<file path="src/rtl/apb_gpio_bridge_mc.sv">
// apb_gpio_bridge_mc: APB3 slave that decodes one bus onto NCH GPIO cores.
// Core accesses wait for core_ack or time out with an error response. Index
// NCH selects a local interrupt block (mask / pending / raw). Higher indices
// return a decode error.
//
// state | meaning
// IDLE  | waiting for an APB setup phase (PSEL & !PENABLE)
// BUSY  | core access in flight, core_sel held, timeout counter running
// DONE  | PREADY high for one cycle with PSLVERR/PRDATA valid
module apb_gpio_bridge_mc #(
   parameter int DATA_W   = 32,
   parameter int ADDR_W   = 32,
   parameter int NCH      = 4,
   parameter int WIN_BITS = 8,
   parameter int TIMEOUT  = 15
) (
   input  logic                  PCLK,
   input  logic                  sys_rst,
   input  logic                  PSEL,
   input  logic                  PENABLE,
   input  logic                  PWRITE,
   input  logic [ADDR_W-1:0]     PADDR,
   input  logic [DATA_W-1:0]     PWDATA,
   output logic [DATA_W-1:0]     PRDATA,
   output logic                  PREADY,
   output logic                  PSLVERR,
   output logic                  IRQ,
   output logic [NCH-1:0]        core_sel,
   output logic                  core_we,
   output logic [WIN_BITS-1:0]   core_addr,
   output logic [DATA_W-1:0]     core_wdata,
   input  logic [NCH*DATA_W-1:0] core_rdata,
   input  logic [NCH-1:0]        core_ack,
   input  logic [NCH-1:0]        core_int
);

   localparam int IDX_W = $clog2(NCH + 1);
   localparam int CNT_W = $clog2(TIMEOUT + 1);
   localparam logic [IDX_W-1:0]    LOC_IDX  = IDX_W'(NCH);
   localparam logic [CNT_W-1:0]    CNT_LAST = CNT_W'(TIMEOUT - 1);
   localparam logic [WIN_BITS-1:0] OFF_MASK = WIN_BITS'(0);
   localparam logic [WIN_BITS-1:0] OFF_PEND = WIN_BITS'(4);
   localparam logic [WIN_BITS-1:0] OFF_RAW  = WIN_BITS'(8);

   typedef enum logic [1:0] {IDLE, BUSY, DONE} state_t;

   state_t              state;
   logic [CNT_W-1:0]    tmo_cnt;
   logic [NCH-1:0]      int_mask;
   logic [NCH-1:0]      int_pend;
   logic [NCH-1:0]      int_prev;

   logic [IDX_W-1:0]    idx;
   logic [WIN_BITS-1:0] offset;
   logic                setup;
   logic                is_core;
   logic                is_local;
   logic                mask_wr;
   logic                pend_wr;
   logic [NCH-1:0]      sel_dec;
   logic [DATA_W-1:0]   loc_rdata;
   logic [DATA_W-1:0]   ack_rdata;
   logic                unused_paddr_hi;

   assign idx      = PADDR[WIN_BITS +: IDX_W];
   assign offset   = PADDR[WIN_BITS-1:0];
   assign is_core  = (idx < LOC_IDX);
   assign is_local = (idx == LOC_IDX);
   assign setup    = (state == IDLE) && PSEL && !PENABLE;
   assign mask_wr  = setup && is_local && PWRITE && (offset == OFF_MASK);
   assign pend_wr  = setup && is_local && PWRITE && (offset == OFF_PEND);

   // address bits above the channel index are don't-care
   assign unused_paddr_hi = ^PADDR[ADDR_W-1:WIN_BITS+IDX_W];

   // one-hot strobe for the decoded channel
   always_comb begin
      sel_dec = '0;
      for (int i = 0; i < NCH; i++) begin
         sel_dec[i] = (idx == IDX_W'(i));
      end
   end

   // read data of the channel currently selected
   always_comb begin
      ack_rdata = '0;
      for (int i = 0; i < NCH; i++) begin
         if (core_sel[i]) begin
            ack_rdata = ack_rdata | core_rdata[i*DATA_W +: DATA_W];
         end
      end
   end

   // local register read mux; unmapped offsets read zero
   always_comb begin
      loc_rdata = '0;
      case (offset)
         OFF_MASK: loc_rdata[NCH-1:0] = int_mask;
         OFF_PEND: loc_rdata[NCH-1:0] = int_pend;
         OFF_RAW:  loc_rdata[NCH-1:0] = core_int;
         default:  loc_rdata = '0;
      endcase
   end

   // interrupt edge capture, mask/pending registers and registered IRQ;
   // a new rising edge wins over a same-cycle W1C
   always_ff @(posedge PCLK or posedge sys_rst) begin
      if (sys_rst) begin
         int_mask <= '0;
         int_pend <= '0;
         int_prev <= '0;
         IRQ      <= 1'b0;
      end else begin
         int_prev <= core_int;
         int_pend <= (int_pend & ~(pend_wr ? PWDATA[NCH-1:0] : '0)) | (core_int & ~int_prev);
         if (mask_wr) begin
            int_mask <= PWDATA[NCH-1:0];
         end
         IRQ <= |(int_pend & int_mask);
      end
   end

   // transfer FSM with registered APB response and core strobes
   always_ff @(posedge PCLK or posedge sys_rst) begin
      if (sys_rst) begin
         state      <= IDLE;
         tmo_cnt    <= '0;
         PREADY     <= 1'b0;
         PSLVERR    <= 1'b0;
         PRDATA     <= '0;
         core_sel   <= '0;
         core_we    <= 1'b0;
         core_addr  <= '0;
         core_wdata <= '0;
      end else begin
         case (state)
            IDLE: begin
               PREADY  <= 1'b0;
               PSLVERR <= 1'b0;
               PRDATA  <= '0;
               if (setup) begin
                  core_we    <= PWRITE;
                  core_addr  <= offset;
                  core_wdata <= PWDATA;
                  if (is_core) begin
                     state    <= BUSY;
                     core_sel <= sel_dec;
                     tmo_cnt  <= '0;
                  end else begin
                     state   <= DONE;
                     PREADY  <= 1'b1;
                     PSLVERR <= !is_local;
                     PRDATA  <= (is_local && !PWRITE) ? loc_rdata : '0;
                  end
               end
            end
            BUSY: begin
               if (|(core_ack & core_sel)) begin
                  state    <= DONE;
                  PREADY   <= 1'b1;
                  PSLVERR  <= 1'b0;
                  PRDATA   <= core_we ? '0 : ack_rdata;
                  core_sel <= '0;
               end else if (tmo_cnt == CNT_LAST) begin
                  state    <= DONE;
                  PREADY   <= 1'b1;
                  PSLVERR  <= 1'b1;
                  PRDATA   <= '0;
                  core_sel <= '0;
               end else begin
                  tmo_cnt <= tmo_cnt + CNT_W'(1);
               end
            end
            DONE: begin
               state   <= IDLE;
               PREADY  <= 1'b0;
               PSLVERR <= 1'b0;
               PRDATA  <= '0;
            end
            default: begin
               state    <= IDLE;
               core_sel <= '0;
            end
         endcase
      end
   end

endmodule

</file>
<file path="config.mk">
export PLATFORM = ihp-sg13g2
export DESIGN_NAME = apb_gpio_bridge_mc
export DESIGN_NICKNAME = d
export VERILOG_FILES = /design/src/rtl/apb_gpio_bridge_mc.sv
export SDC_FILE = /design/constraint.sdc
export NUM_CORES = 1
export LEC_CHECK = 0
export ABC_AREA = 1
export BUFFER_PORTS_ARGS = -buffer_cell sg13g2_buf_2
export CORE_ASPECT_RATIO = 0.9
export CORE_UTILIZATION = 51
export DETAILED_ROUTE_END_ITERATION = 10
export GPL_ROUTABILITY_DRIVEN = 0
export HOLD_SLACK_MARGIN = 0.15
export PLACE_DENSITY_LB_ADDON = 0.25
export SLEW_MARGIN = 10
export SYNTH_ARGS = -nofsm -noshare
export SYNTH_HDL_FRONTEND = slang
export SYNTH_SLANG_ARGS = --single-unit
</file>
<file path="constraint.sdc">
create_clock -name PCLK -period 5.1 [get_ports PCLK]
set_input_delay 0.51 -clock PCLK [delete_from_list [all_inputs] [get_ports PCLK]]
set_output_delay 0.51 -clock PCLK [all_outputs]
set_load 0.01 [all_outputs]
</file>
==> results of run 1 <==
==> registers in the layout, summed over array words and instances (netlist names), 4 cells and up <==
signal,cells
core_wdata,32
core_sel,4
PRDATA,32
int_mask,4
int_pend,4
tmo_cnt,4
int_prev,4
core_addr,8
==> path summary, 6_finish.rpt <==
kind / startpoint / endpoint / slack (ps) / cells past startpoint
min: PRDATA[22] / PRDATA[22] / 290 / 2
min in group asynchronous: sys_rst / int_prev[3] / 560 / 2
min reg2reg: PRDATA[22] / PRDATA[22] / 290 / 2
max reg2reg: state[0] / core_wdata[22] / 3410 / 8
max in group asynchronous: sys_rst / PRDATA[25] / 3720 / 5
max: PSEL / core_wdata[22] / 3340 / 9
==> power by group through the flow <==
stage	clock network (mW)	registers [mW]	logic (mW)
2_1_floorplan	0	1.42	0.415
3_3_place_gp	0	1.40	0.683
3_5_place_dp	0	1.40	0.696
4_1_cts	0.718	1.40	0.697
5_1_grt	0.748	1.41	0.764
6_report	0.706	1.39	0.695
==> kinds of logic (layout without fill, tap and decap cells) <==
kind of cell | Yosys count | in the layout | synth area share [%]
DFF | 98 | 98 | 52.1
AOI/OAI and AO/OA | 116 | 116 | 11.5
xor gates and xnor gates | 1 | 1 | 0.157
and+or+nand+nor | 235 | 235 | 20.2
buffers and inverters | 114 | 428 | 9.41
muxes | 34 | 34 | 6.69
==> cell usage after synthesis (all sizes together) <==
master | count | area share, %
a21oi | 3 | 0.30
a22oi | 2 | 0.24
buf | 29 | 4.2
dfrbpq | 98 | 52
inv | 85 | 5.2
mux2 | 34 | 6.7
nand2 | 176 | 14
nand2b | 5 | 0.49
nand3 | 27 | 2.7
nand3b | 1 | 0.14
nand4 | 8 | 0.94
nor2 | 10 | 0.87
nor2b | 3 | 0.30
nor3 | 5 | 0.73
o21ai | 111 | 11
xnor2 | 1 | 0.16
==> cell type report <==
cell class	count	area (um2)	share of cell area, %
inverters	85	477	3.85
multi-input cells	386	3550	28.6
clock buffers	17	749	6.05
flip-flops and latches	98	4800	38.7
clock inverters	14	76.2	0.615
repair buffers	312	2740	22.1
==> worst max-delay path, cell delays in order <==
cell     delay (ps)
buf_2            60
nor2b_1          90
nand2_2          50
buf_1           180
buf_1           200
buf_1           210
buf_1           190
buf_1           230
mux2_1          210
==> stage by stage <==
| step | power, mW | hold WS [ps] | setup slack (ps) |
|---|---|---|---|
| after floorplan | 1.84 | 278 | 2690 |
| after global routing | 2.93 | 302 | 3180 |
| after detailed placement | 2.10 | 278 | 3030 |
| after CTS | 2.81 | 290 | 3340 |
| final | 2.79 | 287 | 3340 |
| after global placement | 2.08 | 277 | 3060 |
==> per-layer routing <==
layer | share of wire (%) | vias to the layer above
Metal3 | 45 | 134
Metal5 | 0 | -
Metal2 | 53 | 2308
Metal1 | - | 2609
Metal4 | 2.9 | 0
==> flow_summary.json, run 1 <==
{
  "clock_power_share_pct": 25.3,
  "critPathArrivalTime_ps": 1930,
  "cts_buffer_depth": 2,
  "dieHeight_um": 163,
  "postCtsSetupRepairBufs": 0,
  "instances_no_fill": 912,
  "critical_path_class": "in2reg",
  "violations": "max-fanout violations",
  "cts_tree": "done",
  "final_cell_mix": "buf_2 (263), nand2_1 (170), o21ai_1 (111), dfrbpq_1 (98), inv_1 (97)",
  "metal3_usage_pct": 16.7,
  "seq_power_share_pct": 49.9,
  "grt_pass1_vias": 5173,
  "detail-route-antenna-nets": 0,
  "grtUsageTotal_pct": 10.5,
  "rsz0062_at_grt": "false",
  "antenna_cells": 0,
  "synthCells": 598,
  "wl_metal3_um": 10400,
  "critPathRequiredTime_ps": 5270,
  "tightest_slew_ps": 342,
  "p_per_area_mw_per_mm2": 225,
  "status": "finished with violations",
  "grt_overflow_total": 0,
  "netSwitchingFraction_pct": 24.9,
  "via_count": 5051,
  "dp_hpwl_um": 19600,
  "use_metal4_pct": 0,
  "area.growth.synth_to_final_pct": 34.5,
  "fp.dieArea_mm2": 0.0287,
  "fin_area_mm2": 0.0124,
  "grt_use_metal2_pct": 26.4,
  "mostFrequentLayoutCell": "buf_2",
  "cts-htree-levels": 4,
  "synth_nets": 803,
  "fin_worst_skew_ps": 3.67,
  "drv_cap": 0,
  "metal4_length_um": 665,
  "place_area_mm2": 0.0116,
  "p_sw_uw": 695,
  "hold_viol": 0,
  "top_usage_layer": "Metal2",
  "fin_crit_ps": 1760,
  "synth.avg_cell_area_um2": 15.4,
  "leakage_nw": 414,
  "portBuffers": 263,
  "syn-cell-area_mm2": 0.00922,
  "intPower_mw": 2.10,
  "synth_warnings": 1,
  "fill_cells": 855,
  "grt_pass1_wl_um": 34500,
  "slew_viol_final": 0,
  "drtPass1Iterations": 5,
  "cts.sinks": 98,
  "synth-seq-area-share_pct": 52.1,
  "fin_crit_sh_pct": 34.5,
  "ctsResizeCount": 0,
  "start_util_pct": 52.4,
  "end_kind": "flop",
  "postLayoutCoreUtil_pct": 70.4,
  "insertion_delay_ps": 290,
  "drv_fanout": 1,
  "cp_max_fo": 8,
  "grt_max_degree": 17,
  "rows": 33,
  "core_area_mm2": 0.0176,
  "holdBufCountCts": 0,
  "antenna_found_initial": 0,
  "drive_gt1_share_pct": 32.1,
  "ys_ff_latch": 98,
  "metal2Wirelength_um": 12200,
  "nets": 1105,
  "setup_violations": 0,
  "dp.cells": 881,
  "root_buffer": "buf_8",
  "vdd_drop_max_v": 0.00291,
  "maxSlewHeadroom_pct": 86.4,
  "clk_pin_slew_ps": 30,
  "taps": 0,
  "routed_wl_um": 23300,
  "io_pins": 285,
  "yosysUniqueCellTypes": 25,
  "initialDrtViolationCount": 286,
  "cts_buffers": 17,
  "combPwrFrac_pct": 24.9,
  "hp-class": "reg2reg",
  "vias_per_cell": 5.54,
  "avgRoutedWirePerCell_um": 25.5,
  "finalSetupTns_ps": 0,
  "drc": 0,
  "cp-start-kind": "input port",
  "fmax_mhz": 568,
  "die_w_um": 177
}
No activity file was read; power rests on OpenSTA's default activity.
==> run 2: changes to the inputs <==
--- a/config.mk
+++ b/config.mk
@@ -5,10 +5,10 @@
 export SDC_FILE = /design/constraint.sdc
 export NUM_CORES = 1
 export LEC_CHECK = 0
-export ABC_AREA = 1
+export ABC_AREA = 0
 export BUFFER_PORTS_ARGS = -buffer_cell sg13g2_buf_2
 export CORE_ASPECT_RATIO = 0.9
-export CORE_UTILIZATION = 51
+export CORE_UTILIZATION = 46
 export DETAILED_ROUTE_END_ITERATION = 10
 export GPL_ROUTABILITY_DRIVEN = 0
 export HOLD_SLACK_MARGIN = 0.15
==> constraint.sdc (replaced) <==
create_clock -name PCLK -period 1.8 [get_ports PCLK]
set_input_delay 0.18 -clock PCLK [delete_from_list [all_inputs] [get_ports PCLK]]
set_output_delay 0.18 -clock PCLK [all_outputs]
set_load 0.01 [all_outputs]
==> run 2 against run 1 <==
Effect of this change: the flow still finishes with violations (max-fanout violations); clock power grew to 2.8 times the previous value; register-to-register slack got worse by 3100 ps; hold slack worse by 130 ps; clock-buffer cell count unchanged; critical endpoint is now PRDATA[8]; utilization fell by 0.25 points; critical path depth down 2; sequential power grew to 2.9 times the previous value; synthesized cell count is 31% lower; routed wire length increased by 2.9%; clock skew about the same; power increased to 2.9 times the previous value.
==> flow_summary.json, run 2 <==
{
  "synth_common_cells": "dfrbpq_1 (98), a22oi_1 (74), mux2_1 (56)",
  "initialDrtViolationCount": 297,
  "drc": 0,
  "maxSlewHeadroom_pct": 88.7,
  "vias_per_cell": 5.92,
  "path_cells": "a22oi_1, nand2_2, buf_1, nand2_1, buf_1, a21oi_1, a21o_1",
  "synth_warnings": 1,
  "portBuffers": 263,
  "ys_ff_latch": 98,
  "taps": 0,
  "mostFrequentLayoutCell": "buf_2",
  "grt_max_degree": 17,
  "grt_pass1_vias": 4777,
  "detail-route-antenna-nets": 0,
  "via_count": 4585,
  "cp-start-kind": "flop",
  "drtPass1Iterations": 4,
  "rsz0062_at_grt": "false",
  "vdd_drop_max_v": 0.0154,
  "fmax_mhz": 685,
  "fp.dieArea_mm2": 0.0291,
  "leakage_nw": 442,
  "grtUsageTotal_pct": 10.7,
  "cts_tree": "done",
  "syn-cell-area_mm2": 0.00844,
  "critical_path_class": "reg2reg",
  "yosysMostFrequentCell": "dfrbpq_1",
  "core_area_mm2": 0.0177,
  "rr_worst_depth": 7,
  "yosysUniqueCellTypes": 30,
  "intPower_mw": 6.10,
  "critPathSlowestCell": "nand2_1",
  "final_cell_mix": "buf_2 (264), dfrbpq_1 (98), a22oi_1 (74), buf_1 (57), mux2_1 (56)",
  "synth_area_leaders": "dfrbpq_1 (57%), mux2_1 (12%), a22oi_1 (9.5%)",
  "io_pins": 285,
  "fin_crit_sh_pct": 81.1,
  "critPathArrivalTime_ps": 1630,
  "routed_wl_um": 24000,
  "dieHeight_um": 164,
  "dp_hpwl_um": 19100,
  "path_common_cell": "buf_1",
  "slew_viol_final": 0,
  "root_buffer": "buf_8",
  "synth_area_leader_cell": "dfrbpq_1",
  "die_w_um": 178,
  "combPwrFrac_pct": 24.9,
  "postCtsSetupRepairBufs": 0,
  "clk_pin_slew_ps": 30,
  "fin_worst_skew_ps": 3.60,
  "cts-htree-levels": 4,
  "status": "finished with violations",
  "hp-class": "in2async",
  "synth-seq-area-share_pct": 56.9,
  "seq_power_share_pct": 50.0,
  "max_stage_delay_ps": 300,
  "p_per_area_mw_per_mm2": 643,
  "cts.sinks": 98,
  "tightest_slew_ps": 285,
  "start_util_pct": 47.6,
  "yosys.area.top_type_share_pct": 56.9,
  "area.growth.synth_to_final_pct": 47.3,
  "drv_fanout": 1,
  "critPathRequiredTime_ps": 1970,
  "setup_violations": 0,
  "grt_overflow_total": 0,
  "drive_gt1_share_pct": 37.2,
  "rrSetupSlack_ps": 340,
  "hold_viol": 0,
  "synth_nets": 615,
  "ys.flop_type": "dfrbpq_1",
  "insertion_delay_ps": 290,
  "synth.avg_cell_area_um2": 20.6,
  "cts_buffers": 17,
  "fin_crit_ps": 1460,
  "cts_buffer_depth": 2,
  "antenna_found_initial": 0,
  "cp_max_fo": 8,
  "end_kind": "flop",
  "clock_power_share_pct": 25.1,
  "drv_cap": 0,
  "nets": 968,
  "netSwitchingFraction_pct": 23.8,
  "antenna_cells": 0,
  "p_sw_mw": 1.90,
  "rows": 33,
  "hold-worst-slack_ps": 161,
  "finalSetupTns_ps": 0,
  "ctsResizeCount": 0,
  "violations": "max-fanout violations",
  "synthCells": 410,
  "top_regs": "PRDATA: 32 flops, core_wdata: 32 flops, core_addr: 8 flops",
  "avgRoutedWirePerCell_um": 30.9,
  "grt_pass1_wl_um": 34700
}
run 2: cell types whose count changed after synthesis, sizes merged, moves of 5 or more:
cell,previous run,this run
a21o,0,29
o21ai,111,16
a22oi,2,74
a21oi,3,32
buf,29,34
nand3,27,6
mux2,34,56
nand4,8,2
nand2,176,16
inv,85,14
run 2: routing by layer:
metal   global-route usage, %  vias to the layer above  routed length (um)
Metal4                      0                        0                 496
Metal5                      0                        -                   0
Metal2                   29.2                     2163               14100
Metal3                   15.1                      108                9360
Metal1                      -                     2314                   -
run 2: final timing paths:
check | to | from
worst max register to register | PRDATA[8] | core_sel[0]
min in group PCLK | core_addr[3] | PADDR[3]
worst min-delay path | PRDATA[17] | sys_rst
worst min register to register | int_pend[3] | int_prev[3]
max in group asynchronous | core_we | sys_rst
worst max-delay path | PRDATA[8] | core_sel[0]
run 2: kinds of logic (layout without fill, tap and decap cells):
family | Yosys count | in the layout | synth area share (%)
AOI/OAI and AO/OA | 151 | 151 | 19.1
muxes | 56 | 56 | 12.0
DFF | 98 | 98 | 56.9
and+or+nand+nor | 54 | 54 | 5.72
buffers and inverters | 48 | 413 | 5.74
xor gates and xnor gates | 3 | 3 | 0.516
run 2: area by class of cell:
type | count | area (um2)
inverters | 14 | 78.0
flip-flops and latches | 98 | 4800
repair buffers | 368 | 3570
fillers | 798 | 5290
clock inverters | 14 | 76.2
multi-input cells | 264 | 3160
clock buffers | 17 | 749
run 2: stage by stage:
step | power [mW] | util, % | setup slack [ps] | instance area (um2) | instances
final | 8.00 | 70.2 | 341 | 12400 | 775
after global routing | 8.33 | 70.2 | 195 | 12400 | 775
after CTS | 8.00 | 70.2 | 355 | 12400 | 775
after detailed placement | 5.92 | 61.3 | 364 | 10900 | 698
after global placement | 5.85 | 61.3 | 382 | 10900 | 698
after floorplan | 5.18 | - | 556 | 8440 | 410
run 2: power groups by stage:
| stage | Clock [mW] | Combinational [mW] | Sequential, mW |
|---|---|---|---|
| final | 2.01 | 1.99 | 4.00 |
| after CTS | 2.03 | 1.98 | 3.99 |
| after detailed placement | 0 | 1.91 | 4.01 |
| after global placement | 0 | 1.86 | 3.99 |
| after global routing | 2.12 | 2.17 | 4.05 |
| after floorplan | 0 | 1.12 | 4.05 |
run 2: repair_timing:
item                                   4_1_cts  5_1_grt
hold buffers                                46        0
endpoints found under the hold margin       53        0
setup endpoints to repair                    0        0
run 2: critical path: cells and delay by family, from the launching register on:
family	cells	cell delay, ps
compound gates	3	370
buf+inv	2	370
simple gates	2	360
flops	1	250
==> run 3: changes to the inputs <==
==> constraint.sdc (replaced) <==
create_clock -name PCLK -period 1.45 [get_ports PCLK]
set_input_delay 0.145 -clock PCLK [delete_from_list [all_inputs] [get_ports PCLK]]
set_output_delay 0.145 -clock PCLK [all_outputs]
set_load 0.01 [all_outputs]
==> run 3 against run 2 <==
Effect of this change: the flow still finishes with violations (max-fanout violations); non-clock buffer count up 35; design area up 4.2%; clock power up 24%; sequential cell count unchanged; die area unchanged; combinational power up 31%; clock-buffer cell count unchanged; hold slack better by 1.4 ps; first-iteration DRC count up 7.4%; cell count up 4.5%; power up 26%; global-route usage up 0.37 points; critical path type is now in2reg; largest power group unchanged.
==> flow_summary.json, run 3 (synthesized netlist as in run 2, its figures left out) <==
{
  "drive_gt1_share_pct": 36.5,
  "fin_crit_ps": 1400,
  "detail-route-antenna-nets": 0,
  "grt_max_degree": 17,
  "grt_pass1_vias": 4961,
  "place_ws_ps": 98.3,
  "hold_viol": 0,
  "fp.dieArea_mm2": 0.0291,
  "clk_pin_slew_ps": 30,
  "drtPass1Iterations": 4,
  "tightest_slew_ps": 259,
  "via_count": 4774,
  "avgRoutedWirePerCell_um": 30.6,
  "status": "finished with violations",
  "taps": 0,
  "critPathArrivalTime_ps": 1570,
  "portBuffers": 263,
  "cts_tree": "done",
  "cts_buffers": 17,
  "wl_metal3_um": 9510,
  "maxSlewHeadroom_pct": 89.7,
  "fin_crit_sh_pct": 96.2,
  "insertion_delay_ps": 290,
  "nets": 1003,
  "io_pins": 285,
  "drc": 0,
  "metal4_length_um": 936,
  "critPathSlowestCell": "dlygate4sd3_1",
  "slew_viol_final": 0,
  "root_buffer": "buf_8",
  "die_w_um": 178,
  "grtUsageTotal_pct": 11.0,
  "r2r-start": "core_sel[2]",
  "cp_max_fo": 4,
  "dieHeight_um": 164,
  "path_buf_inv": 2,
  "hp-class": "in2reg",
  "max_stage_delay_ps": 370,
  "cts.sinks": 98,
  "p_per_area_mw_per_mm2": 775,
  "end_kind": "flop",
  "antenna_cells": 0,
  "area.growth.synth_to_final_pct": 53.6,
  "mostFrequentLayoutCell": "buf_2",
  "fin_area_mm2": 0.0130,
  "grt_pass1_wl_um": 36100,
  "path_cells": "dlygate4sd3_1, buf_2, or4_1, nor4_1, nand3b_1, nor2_2, mux2_1",
  "core_area_mm2": 0.0177,
  "critical_path_class": "in2reg",
  "fill_cells": 783,
  "dp_hpwl_um": 19200,
  "min_from": "core_rdata[16]",
  "start_util_pct": 47.6,
  "crit_family": "simple AND/OR/NAND/NOR gates",
  "hold-worst-slack_ps": 162,
  "rows": 33,
  "worst_slack_ps": 54.7,
  "vdd_drop_max_v": 0.00993,
  "antenna_found_initial": 0,
  "routed_wl_um": 24800,
  "startpoint": "PADDR[1]",
  "total_power_mw": 10.0,
  "leakage_nw": 416,
  "initialDrtViolationCount": 319,
  "drv_fanout": 1,
  "place_area_mm2": 0.0109,
  "final_cell_mix": "buf_2 (271), dfrbpq_1 (98), a22oi_1 (74), dlygate4sd3_1 (74)",
  "setup_violations": 0,
  "vias_per_cell": 5.89,
  "metal2Wirelength_um": 14400,
  "grt_overflow_total": 0,
  "drv_cap": 0,
  "violations": "max-fanout violations",
  "critPathRequiredTime_ps": 1620,
  "cp-start-kind": "input port",
  "cts-htree-levels": 4,
  "fmax_mhz": 717,
  "cts_buffer_depth": 2,
  "top_regs": "PRDATA: 32 flops, core_wdata: 32 flops, core_addr: 8 flops",
  "fin_worst_skew_ps": 3.96
}
==> run 3: worst paths after layout <==
check	cells past startpoint	end	slack (ps)
hold reg to reg	1	int_pend[3]	250
max in group asynchronous	5	core_wdata[0]	490
setup reg to reg	6	PSLVERR	90
hold / removal	4	PRDATA[16]	160
setup / recovery	7	int_mask[1]	50
min in group asynchronous	3	PRDATA[18]	490
==> run 3: cell type report <==
cell class	count	area, um2	share of cell area [%]
multi-input combinational	264	3160	24.4
timing repair buffer	403	4100	31.6
sequential	98	4800	37.0
clock buffer	17	749	5.78
inverter	14	78.0	0.602
clock inverter	14	76.2	0.588
==> run 3: per-stage QoR <==
stage	TNS [ps]	instances	util [%]
after floorplan	0	410	-
after global routing	-19.1	810	73.1
after CTS	0	807	72.9
final	0	810	73.1
after detailed placement	0	703	61.6
after global placement	0	702	61.5
==> run 3: where the power goes <==
group	internal [mW]	total (mW)	switching, mW
Combinational	1.33	2.60	1.26
Clock	1.68	2.50	0.818
Sequential	4.65	4.95	0.296
Total	7.66	10.0	2.38
==> run 3: worst register-to-register path, delay by kind of cell, from the launching register on <==
| family | cells | stage delay (ps) |
|---|---|---|
| AO/OA/AOI/OAI | 2 | 340 |
| buffers and inverters | 1 | 210 |
| flip-flops | 1 | 240 |
| multiplexers | 1 | 200 |
| AND/OR/NAND/NOR | 2 | 240 |
==> run 3: metal layers <==
| layer | global-route usage, % | part of all wire, % |
|---|---|---|
| Metal4 | 0.172 | 3.8 |
| Metal2 | 30.4 | 58 |
| Metal3 | 15.4 | 38 |
| Metal5 | 0 | 0 |
==> run 3: repair_timing <==
action,4_1_cts,5_1_grt
resized for setup,0,1
setup endpoints to repair,0,8
setup buffers,0,2
hold buffers,73,1
hold endpoints to repair,70,1
